--- config.mk ---
export PLATFORM = asap7
export DESIGN_NAME = rx_datapath
export DESIGN_NICKNAME = d
export VERILOG_FILES = /design/src/rtl/rx_pkg.sv /design/src/rtl/rx_bit_counter.sv /design/src/rtl/rx_datapath.sv
export SDC_FILE = /design/constraint.sdc
export NUM_CORES = 1
export LEC_CHECK = 0
export BUFFER_PORTS_ARGS = -buffer_cell BUFx2_ASAP7_75t_R
export CAP_MARGIN = 0
export CORE_MARGIN = 2.5
export CORE_UTILIZATION = 50
export CORNER = BC
export DETAILED_ROUTE_END_ITERATION = 12
export MAX_ROUTING_LAYER = M5
export PLACE_DENSITY = 0.76
export SKIP_CTS_REPAIR_TIMING = 1
export SYNTH_ARGS = -nofsm -noshare
export SYNTH_HDL_FRONTEND = slang
export SYNTH_HIERARCHICAL = 1
export SYNTH_MINIMUM_KEEP_SIZE = 0
export SYNTH_SLANG_ARGS = --single-unit
--- constraint.sdc ---
# times in ps, capacitances in fF
create_clock -name clock -period 147 [get_ports clock]
set_clock_uncertainty 20 [all_clocks]
set_input_delay 14.7 -clock clock [delete_from_list [all_inputs] [get_ports clock]]
set_output_delay 14.7 -clock clock [all_outputs]
set_load 2 [all_outputs]
--- src/rtl/rx_pkg.sv ---
// rtl/rx_pkg.sv - shared constants and bit-count type for the receive path
package rx_pkg;

  localparam int RX_DATA_WIDTH = 8;

  function automatic int rx_cnt_width(input int dw);
    return $clog2(dw + 1);
  endfunction

  localparam int RX_CNT_WIDTH = rx_cnt_width(RX_DATA_WIDTH);

  // Shared with the controller so both sides agree on the count encoding
  typedef logic [RX_CNT_WIDTH-1:0] bit_count_t;

endpackage

--- src/rtl/rx_bit_counter.sv ---
// rtl/rx_bit_counter.sv - saturating received-bit counter, clear has priority
module rx_bit_counter
  import rx_pkg::*;
#(
  parameter int DATA_WIDTH = RX_DATA_WIDTH,
  parameter int CNT_WIDTH  = rx_cnt_width(DATA_WIDTH)
) (
  input  logic                 clock,
  input  logic                 reset,
  input  logic                 en,
  input  logic                 clr,
  output logic [CNT_WIDTH-1:0] count,
  output logic                 done
);

  logic [CNT_WIDTH-1:0] r_count;
  logic                 w_done;

  assign w_done = (r_count == CNT_WIDTH'(DATA_WIDTH));

  always_ff @(posedge clock or posedge reset) begin
    if (reset) begin
      r_count <= '0;
    end else if (clr) begin
      r_count <= '0;
    end else if (en && !w_done) begin
      r_count <= r_count + 1'b1;
    end
  end

  assign count = r_count;
  assign done  = w_done;

endmodule

--- src/rtl/rx_datapath.sv ---
// rtl/rx_datapath.sv - serial receive shifter, receive register, handshake and overrun
module rx_datapath
  import rx_pkg::*;
#(
  parameter int DATA_WIDTH = RX_DATA_WIDTH,
  localparam int CNT_WIDTH = rx_cnt_width(DATA_WIDTH)
) (
  input  logic                  clock,
  input  logic                  reset,
  input  logic                  serial_in,
  input  logic                  count_en,
  input  logic                  count_clr,
  input  logic                  RxReg_ld,
  output logic                  comp_out,
  output logic [DATA_WIDTH-1:0] rx_data,
  output logic                  rx_valid,
  input  logic                  rx_ready,
  output logic                  overrun,
  input  logic                  overrun_clr
);

  logic [CNT_WIDTH-1:0]  w_count;
  logic                  w_done;
  logic                  w_shift;
  logic                  w_ovr_set;
  logic [DATA_WIDTH-1:0] r_shift;
  logic [DATA_WIDTH-1:0] r_rx_data;
  logic                  r_rx_valid;
  logic                  r_overrun;

  rx_bit_counter #(
    .DATA_WIDTH (DATA_WIDTH),
    .CNT_WIDTH  (CNT_WIDTH)
  ) u_bit_counter (
    .clock (clock),
    .reset (reset),
    .en    (count_en),
    .clr   (count_clr),
    .count (w_count),
    .done  (w_done)
  );

  assign w_shift   = count_en && !count_clr && !w_done;
  assign w_ovr_set = RxReg_ld && r_rx_valid && !rx_ready;

  // LSB first: the earliest bit walks down to bit 0
  always_ff @(posedge clock or posedge reset) begin
    if (reset) begin
      r_shift <= '0;
    end else if (w_shift) begin
      r_shift <= {serial_in, r_shift[DATA_WIDTH-1:1]};
    end
  end

  always_ff @(posedge clock or posedge reset) begin
    if (reset) begin
      r_rx_data  <= '0;
      r_rx_valid <= 1'b0;
    end else if (RxReg_ld) begin
      r_rx_data  <= r_shift;
      r_rx_valid <= 1'b1;
    end else if (r_rx_valid && rx_ready) begin
      r_rx_valid <= 1'b0;
    end
  end

  // Set beats clear so a simultaneous overwrite is never lost
  always_ff @(posedge clock or posedge reset) begin
    if (reset) begin
      r_overrun <= 1'b0;
    end else if (w_ovr_set) begin
      r_overrun <= 1'b1;
    end else if (overrun_clr) begin
      r_overrun <= 1'b0;
    end
  end

  assign comp_out = ~w_done;
  assign rx_data  = r_rx_data;
  assign rx_valid = r_rx_valid;
  assign overrun  = r_overrun;

endmodule
# ---- Word level (Yosys, flattened, before mapping)
# Cells that the tools add are included.
dict set report op_classes {
  addsub 1
  n_reduce_logical 12
  muxes 6
  bitwise 1
  n_eq_ne 1
}
# op n
set ops {}
lappend ops {{$mux 4} 2}
lappend ops {{$logic_and 1x1->1} 6}
lappend ops {{$reduce_bool 2->1} 3}
lappend ops {{$add 4x1->4 const B} 1}
lappend ops {{$eq 4x4->1 const B} 1}
lappend ops {{$mux 1} 4}
lappend ops {{$logic_not 1->1} 3}
lappend ops {{$not 1->1} 1}
dict set report word_totals {
  reg_bits 22
  out_inout_bits 11
  wordCells 26
  input_bits 8
}

# ---- Longest topological paths before layout
# Gate-level depths: netlist (run 1).
dict set report depth {
  word_depth 5
  ltp_mapped 6
  depth_no_buf 6
}

# ---- Cells and area by module
# Netlist (run 1), hierarchy kept.
# mod n_inst seq_area_each_um2 cells_each area_per_inst_um2
set by_module_without_submodules {}
lappend by_module_without_submodules {rx_datapath 1 6.823 75 11.839}
lappend by_module_without_submodules {rx_bit_counter 1 1.516 26 3.674}

# ---- Least setup slack after synthesis (run 1)
# Ideal clock, no wire load.
dict set report synth_path {
  kind {register to register}
  from {register u_bit_counter.r_count[1] (netlist: u_bit_counter/count[1])}
  to {register r_shift[1]}
  path_buffers 1
  arrival_ps 132.6
  required_ps 111.9
  slack_ps -20.7
  setup_ps 15.1
  synth_period_minus_slack_ps 167.7
  path_stages_with_launch 6
  path_cell_list {DFFASRHQNx1 -> AND3x1 -> AND2x2 -> OR3x1 -> BUFx6f -> AOI21x1}
}
dict set report synth_via {
  elab_chain_cells 3
}
# item line
set synth_lines {}
lappend synth_lines {{from (decl)} rx_bit_counter.sv:16} ;# logic [CNT_WIDTH-1:0] r_count;
lappend synth_lines {{from (signal assigned)} rx_bit_counter.sv:27} ;# r_count <= r_count + 1'b1;
lappend synth_lines {{$eq 4x4->1} rx_bit_counter.sv:19} ;# assign w_done = (r_count == CNT_WIDTH'(DATA_WIDTH));
lappend synth_lines {{net w_done} rx_datapath.sv:23} ;# logic w_done;
lappend synth_lines {{$logic_not 1->1} rx_datapath.sv:43} ;# assign w_shift = count_en && !count_clr && !w_done;
lappend synth_lines {{$logic_and 1x1->1} rx_datapath.sv:43}
lappend synth_lines {{to (signal assigned)} rx_datapath.sv:51} ;# r_shift <= {serial_in, r_shift[DATA_WIDTH-1:1]};
lappend synth_lines {{to (decl)} rx_datapath.sv:26} ;# logic [DATA_WIDTH-1:0] r_shift;
# The timed path passes the listed nets, and every way through them passes these cells.
# A chain may end at the register's enable or synchronous reset.

# ---- Worst setup path in the final report (run 1)
dict set report layout_path {
  from {register u_bit_counter.r_count[3] (netlist: u_bit_counter/count[3])}
  to {output comp_out}
}
dict set report layout_via {
  elab_chain_cells 2
}
# item line
set layout_lines {}
lappend layout_lines {{$eq 4x4->1} rx_bit_counter.sv:19}
lappend layout_lines {{net w_done} rx_datapath.sv:23}
lappend layout_lines {{$not 1->1} rx_datapath.sv:78} ;# assign comp_out = ~w_done;
lappend layout_lines {{to (decl)} rx_datapath.sv:14} ;# output logic comp_out,
# The timed path passes the listed nets, and every way through them passes these cells.

==> results of run 1 <==
-- power groups by stage --
stage,clock network [mW],logic [mW],registers (mW)
3_5_place_dp,0,0.126,0.274
6_report,0.0918,0.138,0.268
2_1_floorplan,0,0.0892,0.273
4_1_cts,0.0932,0.126,0.268
5_1_grt,0.0974,0.146,0.270
3_3_place_gp,0,0.124,0.274
-- cells in the mapped netlist (all sizes together) --
master / n
AND4: 9
OA21: 8
AOI21: 9
OAI21: 2
AND3: 1
TIEHI: 2
NAND2: 8
NOR2: 1
AND2: 1
OR2: 3
NOR3: 1
OA31: 1
DFFASRHQN: 22
INV: 22
AO22: 1
OR3: 4
AO21: 1
OR5: 1
BUF: 4
-- registers in the layout, summed over array words and instances (netlist names) --
name and flops:
rx_data 8, u_bit_counter/count 4, r_shift 8, rx_valid 1, overrun 1
-- cells by family after synthesis --
family / after synthesis
other: 2
flip-flops: 22
buffers and inverters: 26
AND/OR/NAND/NOR: 29
AO/OA/AOI/OAI: 22
-- per-stage QoR --
step	setup WS, ps	std cells
finish	-42.67	203
global route	-46.89	203
CTS	-51.19	182
detailed placement	-18.64	179
global placement	-14.66	179
floorplan	-20.70	121
-- layout make-up --
type	count	area, µm²
clock buffer	3	0.2187
fill	148	7.392
inverter	22	1.064
multi-input combinational	51	5.570
sequential	22	8.340
tap	38	1.108
tie	22	0.9623
timing repair buffer	45	3.601
-- worst max-delay path: cells and delay by family, from the launching register on --
| family | cells | cell delay, ps |
|---|---|---|
| AND/OR/NAND/NOR | 2 | 40 |
| flip-flops | 1 | 47 |
| buffers and inverters | 3 | 33 |
-- final timing paths --
check	to	slack (ps)	cells past startpoint	from
setup / recovery	comp_out	-43	5	u_bit_counter/count[3]
hold / removal	r_shift[7]	0.9	5	serial_in
setup reg to reg	r_shift[1]	-32	7	u_bit_counter/count[3]
hold reg to reg	r_shift[0]	21	1	r_shift[0]
max in group asynchronous	r_shift[7]	67	5	reset
min in group asynchronous	u_bit_counter/count[3]	5	6	reset
-- per-layer routing --
| metal | wire [µm] | track usage | vias to the layer above |
|---|---|---|---|
| M1 | - | - | 431 |
| M2 | 118 | 0.06835 | 581 |
| M3 | 138 | 0.05388 | 55 |
| M4 | 25 | 0.01445 | 13 |
| M5 | 12 | 0.01241 | 0 |
| M6 | 0 | - | 0 |
| M7 | 0 | - | - |
==> impl_metrics.yaml, run 1 <==
status:
  status: "complete, but fails checks"
  violations: "setup timing"
sta:
  fmax_ghz: 5.272
  rsz0062_at_grt: "true"
  timing.final.crit_share: 1.290
  worst_pin_slew_ps: 110.5
  final_max_slew_viol_count: 0
  relSlewSlack: 0.6547
  fin_crit_ps: 189.7
  holdWs_ps: 0.9448
  fin_ws_ps: -42.67
  setup_viol: 9
  final.setup.tns_ps: -271.9
  finalHoldViolCount: 0
floorplanning:
  rows: 19
  dieArea_um2: 111.7
  ios: 19
  fp.dieH_um: 10.57
  core_area_um2: 28.26
  initial_utilization: 0.5490
  dieWidth_um: 10.57
clocking:
  clockRootBuffer: "BUFx2"
  numCtsBuffers: 3
  clk_latency_ps: 34
  htreeDepth: 1
  cts.path.max_buffers: 2
  clkSlewWorstSetupHoldPaths_ps: 25
  cts_sinks: 22
  cts_tree: "done"
detailed_routing:
  via_per_inst: 5.320
  num_vias: 1080
  route.antenna.remaining_nets: 0
  drt-initial-drc-count: 11
  drc_errors: 0
  dr.pass1.iters: 3
  wirelength_um: 295
  routedWlPerCell_um: 1.453
flow_run:
  max_cap_violations: 0
global_routing:
  grt_usage: 0.03953
  globalRouteOverflowTotal: 0
  grt_max_degree: 19
  grt_pass1_vias: 937
  grt_first_pass_wirelength_um: 443
power:
  leakagePower_nw: 11.18
  p_int_mw: 0.3381
  p_sw_frac: 0.3206
  pwr-share-clk: 0.184
  p_seq_frac: 0.539
  irDropWorstVdd_uv: 10980
  powerDensity_mw_per_mm2: 23860
  combPwrFrac: 0.277
  power_mw: 0.4977
  power.switching_mw: 0.1596
logic_synthesis:
  ys_types: 22
  ys_warn_count: 33
  syn_avg_cell_area_um2: 0.1536
  synth_compound_area_frac: 0.1635
  synth-adder-area-share: 0
  synth_seq_cells: 22
  yosysTopAreaCellShare: 0.5376
  yosys-top-cells-area: "DFFASRHQNx1, AND4x2, AOI21x1"
  seq_area_frac_synth: 0.5376
  synth_top_cell_by_area: "DFFASRHQNx1"
  synth_comb_area_leader: "simple AND/OR/NAND/NOR gates"
  postSynthCellCount: 101
  synthXorXnorAreaFrac: 0
  syn_area_um2: 15.51
  synthSimpleGateAreaFrac: 0.1955
setup_path:
  path_cells: "INVx1, AND3x1, AND2x2, INVx3, BUFx6f"
  cp-start-kind: "flop"
  required_ps: 112
  worstPathMaxFanout: 5
  critical_path_class: "flop to output pin"
  cp_data_arrival_time_ps: 155
  slowest_stage: "DFFASRHQNx1"
  end_kind: "output pin"
  critPathMaxStageDelay_ps: 47
layout:
  layout.core_utilization: 0.7384
  nNetsFinal: 175
  drive_gt1_frac: 0.4606
  n_antenna_cell: 0
  area_delta_synth_final_pct: 34.49
  fin_area_um2: 20.86
  final_common_cell: "BUFx2"
  final_cell_mix: "BUFx2, DFFASRHQNx1, TIEHIx1"
placed_design:
  gp_congestion: 0.4850
  numPortBuffers: 18
  hpwl_um: 218.6
  postPlaceCellArea_um2: 18.92
min_path:
  holdCritPathClass: "input pin to flop"
(Power assumes the default switching activity.)
==> run 2, diff against run 1 <==
Settings changed: GPL_TIMING_DRIVEN from default to 0.
==> impl_metrics.yaml, run 2 (synthesis results as in run 1) <==
sta:
  setup_viol: 10
  final_max_slew_viol_count: 0
  relSlewSlack: 0.6674
  final.setup.tns_ps: -357.7
  rsz0062_at_grt: "true"
  finalHoldViolCount: 0
  holdWs_ps: 1.311
  fin_ws_ps: -43.64
  timing.final.crit_share: 1.297
  fmax_ghz: 5.246
  fin_crit_ps: 190.6
  worst_pin_slew_ps: 106.4
global_routing:
  grt_pass1_vias: 884
  grt_max_degree: 19
  grt_usage: 0.03693
  globalRouteOverflowTotal: 0
  grt_first_pass_wirelength_um: 417
setup_path:
  slowest_stage: "DFFASRHQNx1"
  cp.depth: 7
  critical_path_buf_inv_count: 3
  cp_data_arrival_time_ps: 193
  path_cells: "AND3x1, AND2x2, INVx3, BUFx3, BUFx4f, AND4x2, AOI21x1"
  worstPathMaxFanout: 5
  critPathMaxStageDelay_ps: 57
  required_ps: 149
  rr_endpoint: "r_shift[4]"
  cp-start-kind: "flop"
  critical_path_class: "flop to flop"
  r2r_start: "u_bit_counter/count[1]"
  end_kind: "flop"
  crit_family: "flip-flops"
  regToRegSetupSlack_ps: -44
  r2r_cells: 7
power:
  irDropWorstVdd_uv: 11070
  powerDensity_mw_per_mm2: 24090
  leakagePower_nw: 11.13
  power_mw: 0.5086
clocking:
  cts_sinks: 22
  cts.path.max_buffers: 2
  htreeDepth: 1
  cts_tree: "done"
  numCtsBuffers: 3
  clk_latency_ps: 35
  clockRootBuffer: "BUFx2"
  clkSlewWorstSetupHoldPaths_ps: 29
layout:
  layout.cells.non_filler: 206
  area_delta_synth_final_pct: 36.09
  final_common_cell: "BUFx2"
  nNetsFinal: 177
  n_antenna_cell: 0
  drive_gt1_frac: 0.4702
  layout.core_utilization: 0.7472
  final_cell_mix: "BUFx2, DFFASRHQNx1, TIEHIx1"
status:
  status: "complete, but fails checks"
  violations: "setup timing"
floorplanning:
  initial_utilization: 0.5490
  rows: 19
  ios: 19
  core_area_um2: 28.26
  fp.dieH_um: 10.57
  dieArea_um2: 111.7
  dieWidth_um: 10.57
placed_design:
  place_inst: 176
  hpwl_um: 209.2
  gp_congestion: 0.5053
  numPortBuffers: 17
min_path:
  hp-start: "RxReg_ld"
  hold_depth: 4
  min_to: "rx_data[4]"
  holdCritPathClass: "input pin to flop"
detailed_routing:
  top_layer: "M5"
  m4_wirelength_um: 27
  dr.pass1.iters: 4
  routedWlPerCell_um: 1.350
  drt-m2-wl_um: 107
  wl_m3_um: 131
  drc_errors: 0
  num_vias: 1084
  wirelength_um: 278
  route.antenna.remaining_nets: 0
  via_per_inst: 5.262
  drt-initial-drc-count: 33
flow_run:
  max_cap_violations: 0
[run 2: how the worst max path moves through the flow]
stage | from | endpoint
after global placement | u_bit_counter/count[1] | r_shift[2]
after floorplan | u_bit_counter/count[1] | r_shift[1]
after CTS | u_bit_counter/count[1] | comp_out
final | u_bit_counter/count[1] | r_shift[4]
after detailed placement | u_bit_counter/count[1] | r_shift[4]
after global routing | u_bit_counter/count[3] | comp_out
[run 2: stage by stage]
| stage | instance area [µm²] | worst slack [ps] |
|---|---|---|
| floorplan | 16.39 | -20.70 |
| global placement | 18.74 | -25.05 |
| detailed placement | 18.74 | -26.28 |
| CTS | 19.03 | -59.56 |
| global route | 21.11 | -48.61 |
| finish | 21.11 | -43.64 |
[run 2: report_power, final]
group / internal [mW] / switching, mW
Sequential: 0.242 / 0.0282
Clock: 0.0318 / 0.0702
Combinational: 0.0688 / 0.0675
[run 2: per-layer routing]
metal	GRT usage	up-vias
M1	-	436
M2	0.06985	579
M3	0.04599	59
M4	0.01264	10
M5	0.01131	0
M6	-	0
M7	-	-
[run 2: layout make-up]
type | instances | area (µm²)
Sequential cell | 22 | 8.340
Tap cell | 38 | 1.108
Fill cell | 145 | 7.144
Buffer | 4 | 0.4666
Clock inverter | 1 | 0.07290
Tie cell | 22 | 0.9623
Clock buffer | 3 | 0.2187
Timing Repair Buffer | 43 | 3.310
Multi-Input combinational cell | 51 | 5.570
Inverter | 22 | 1.064
[run 2: worst min-delay path: stages]
cell and delay [ps]:
BUFx2 11, BUFx3 12, BUFx3 17, OA21x2 17
==> run 3, diff against run 2 <==
Settings changed: SYNTH_HIERARCHICAL 1 to default, SYNTH_MINIMUM_KEEP_SIZE 0 to default.
==> impl_metrics.yaml, run 3 <==
detailed_routing:
  wl_m3_um: 130
  m4_wirelength_um: 25
  dr.pass1.iters: 2
  drc_errors: 0
  drt-initial-drc-count: 16
  wirelength_um: 265
  via_per_inst: 5.046
  route.antenna.remaining_nets: 0
  routedWlPerCell_um: 1.345
  num_vias: 994
  top_layer: "M5"
  drt-m2-wl_um: 96
setup_path:
  cp-start-kind: "flop"
  cp_data_arrival_time_ps: 145
  critical_path_class: "flop to output pin"
  end_kind: "output pin"
  worstPathMaxFanout: 5
  r2r_start: "u_bit_counter.count[0]"
  r2r_cells: 5
  required_ps: 112
  cp-startpoint: "u_bit_counter.count[0]"
logic_synthesis:
  synth.most_common_cell: "DFFASRHQNx1"
  ys_warn_count: 1
  synth_top_cell_by_area: "DFFASRHQNx1"
  synthFlopType: "DFFASRHQNx1"
  postSynth.asyncResetShare: 1.000
  ys_types: 21
  seq_area_frac_synth: 0.5680
  syn_area_um2: 14.68
  yosys-top-cells-area: "DFFASRHQNx1, OA21x2, AOI21x1"
  synth_seq_cells: 22
  syn_avg_cell_area_um2: 0.1562
  postSynthCellCount: 94
  synth_commonest_cells: "DFFASRHQNx1, INVx1, OA21x2"
  yosysTopAreaCellShare: 0.5680
clocking:
  cts_tree: "done"
  htreeDepth: 1
  clockRootBuffer: "BUFx2"
  cts.path.max_buffers: 2
  cts_sinks: 22
  numCtsBuffers: 3
  clk_latency_ps: 34
  clkSlewWorstSetupHoldPaths_ps: 25
sta:
  fin_crit_ps: 180.0
  fin_ws_ps: -33.04
  rsz0062_at_grt: "true"
  relSlewSlack: 0.5875
  final_max_slew_viol_count: 0
  holdWs_ps: 0.9360
  setup_viol: 11
  worst_pin_slew_ps: 132.0
  timing.final.crit_share: 1.225
  final.setup.tns_ps: -313.5
  fmax_ghz: 5.554
  finalHoldViolCount: 0
power:
  power.switching_mw: 0.1607
  powerDensity_mw_per_mm2: 25480
  p_seq_frac: 0.526
  combPwrFrac: 0.295
  irDropWorstVdd_uv: 11020
  leakagePower_nw: 10.09
  power_mw: 0.5107
  pwr-share-clk: 0.179
  p_int_mw: 0.3500
  p_sw_frac: 0.3147
layout:
  n_antenna_cell: 0
  nNetsFinal: 169
  final_cell_mix: "BUFx2, DFFASRHQNx1, TIEHIx1"
  fin_area_um2: 20.05
  area_delta_synth_final_pct: 36.54
  final_common_cell: "BUFx2"
  layout.core_utilization: 0.7310
  layout.cells.non_filler: 197
  drive_gt1_frac: 0.4528
floorplanning:
  initial_utilization: 0.5354
  fp.dieH_um: 10.42
  ios: 19
  dieWidth_um: 10.42
  dieArea_um2: 108.5
  core_area_um2: 27.43
  rows: 19
min_path:
  hp-start: "serial_in"
  hold_depth: 4
  holdCritPathClass: "input pin to flop"
status:
  status: "complete, but fails checks"
  violations: "setup timing"
global_routing:
  grt_pass1_vias: 816
  globalRouteOverflowTotal: 0
  grt_max_degree: 23
  grt_usage: 0.03543
  grt_first_pass_wirelength_um: 385
placed_design:
  numPortBuffers: 17
  place_inst: 170
  gp_congestion: 0.4939
  hpwl_um: 192.1
  postPlaceCellArea_um2: 17.95
  post-place-ws_ps: -32.82
flow_run:
  max_cap_violations: 0
run 3: cell count changes after synthesis, sizes merged, moves of 2 or more:
cell   delta
AND4      -9
OA21      +9
INV       -4
AND3      +2
AOI21     -2
NOR2      +2
OR3       -2
run 3: final cells by class:
cell class	instances	area, µm²
fillers	133	7.377
plain buffers	3	0.2187
flip-flops and latches	22	8.340
tie cells	22	0.9623
multi-input cells	50	5.293
inverters	18	0.7873
clock buffers	3	0.2187
repair buffers	41	3.120
well taps	38	1.108
run 3: kinds of logic (layout without fill, tap and decap cells):
| family | after synthesis | in the layout | share of synthesized area |
|---|---|---|---|
| compound gates | 27 | 27 | 0.2066 |
| flops | 22 | 22 | 0.5680 |
| simple gates | 22 | 22 | 0.1430 |
| buf+inv | 21 | 65 | 0.06852 |
| other cells | 1 | 22 | 0.002979 |
| xor+xnor | 1 | 1 | 0.01092 |
run 3: power by group through the flow:
stage	Combinational, mW	Sequential [mW]	Clock [mW]
3_3_place_gp	0.132	0.275	0
6_report	0.151	0.269	0.0916
4_1_cts	0.134	0.269	0.0938
5_1_grt	0.159	0.271	0.0987
3_5_place_dp	0.134	0.276	0
2_1_floorplan	0.102	0.273	0
run 3: critical path, stage by stage (launching register included):
cell         delay (ps)
DFFASRHQNx1          56
AND2x4               18
AND3x1               17
INVx1                 6
BUFx3                13
run 3: per-layer routing:
layer	track usage	vias to the layer above
M7	-	-
M6	-	0
M5	0.01035	0
M2	0.05435	526
M1	-	404
M3	0.05188	49
M4	0.01682	15
run 3: path summary, 6_finish.rpt:
kind / endpoint / slack [ps]
max: comp_out / -33
min: r_shift[7] / 0.9
max reg2reg: r_shift[2] / -32
min reg2reg: r_shift[2] / 23
max in group asynchronous: rx_data[7] / 85
min in group asynchronous: rx_data[0] / 2
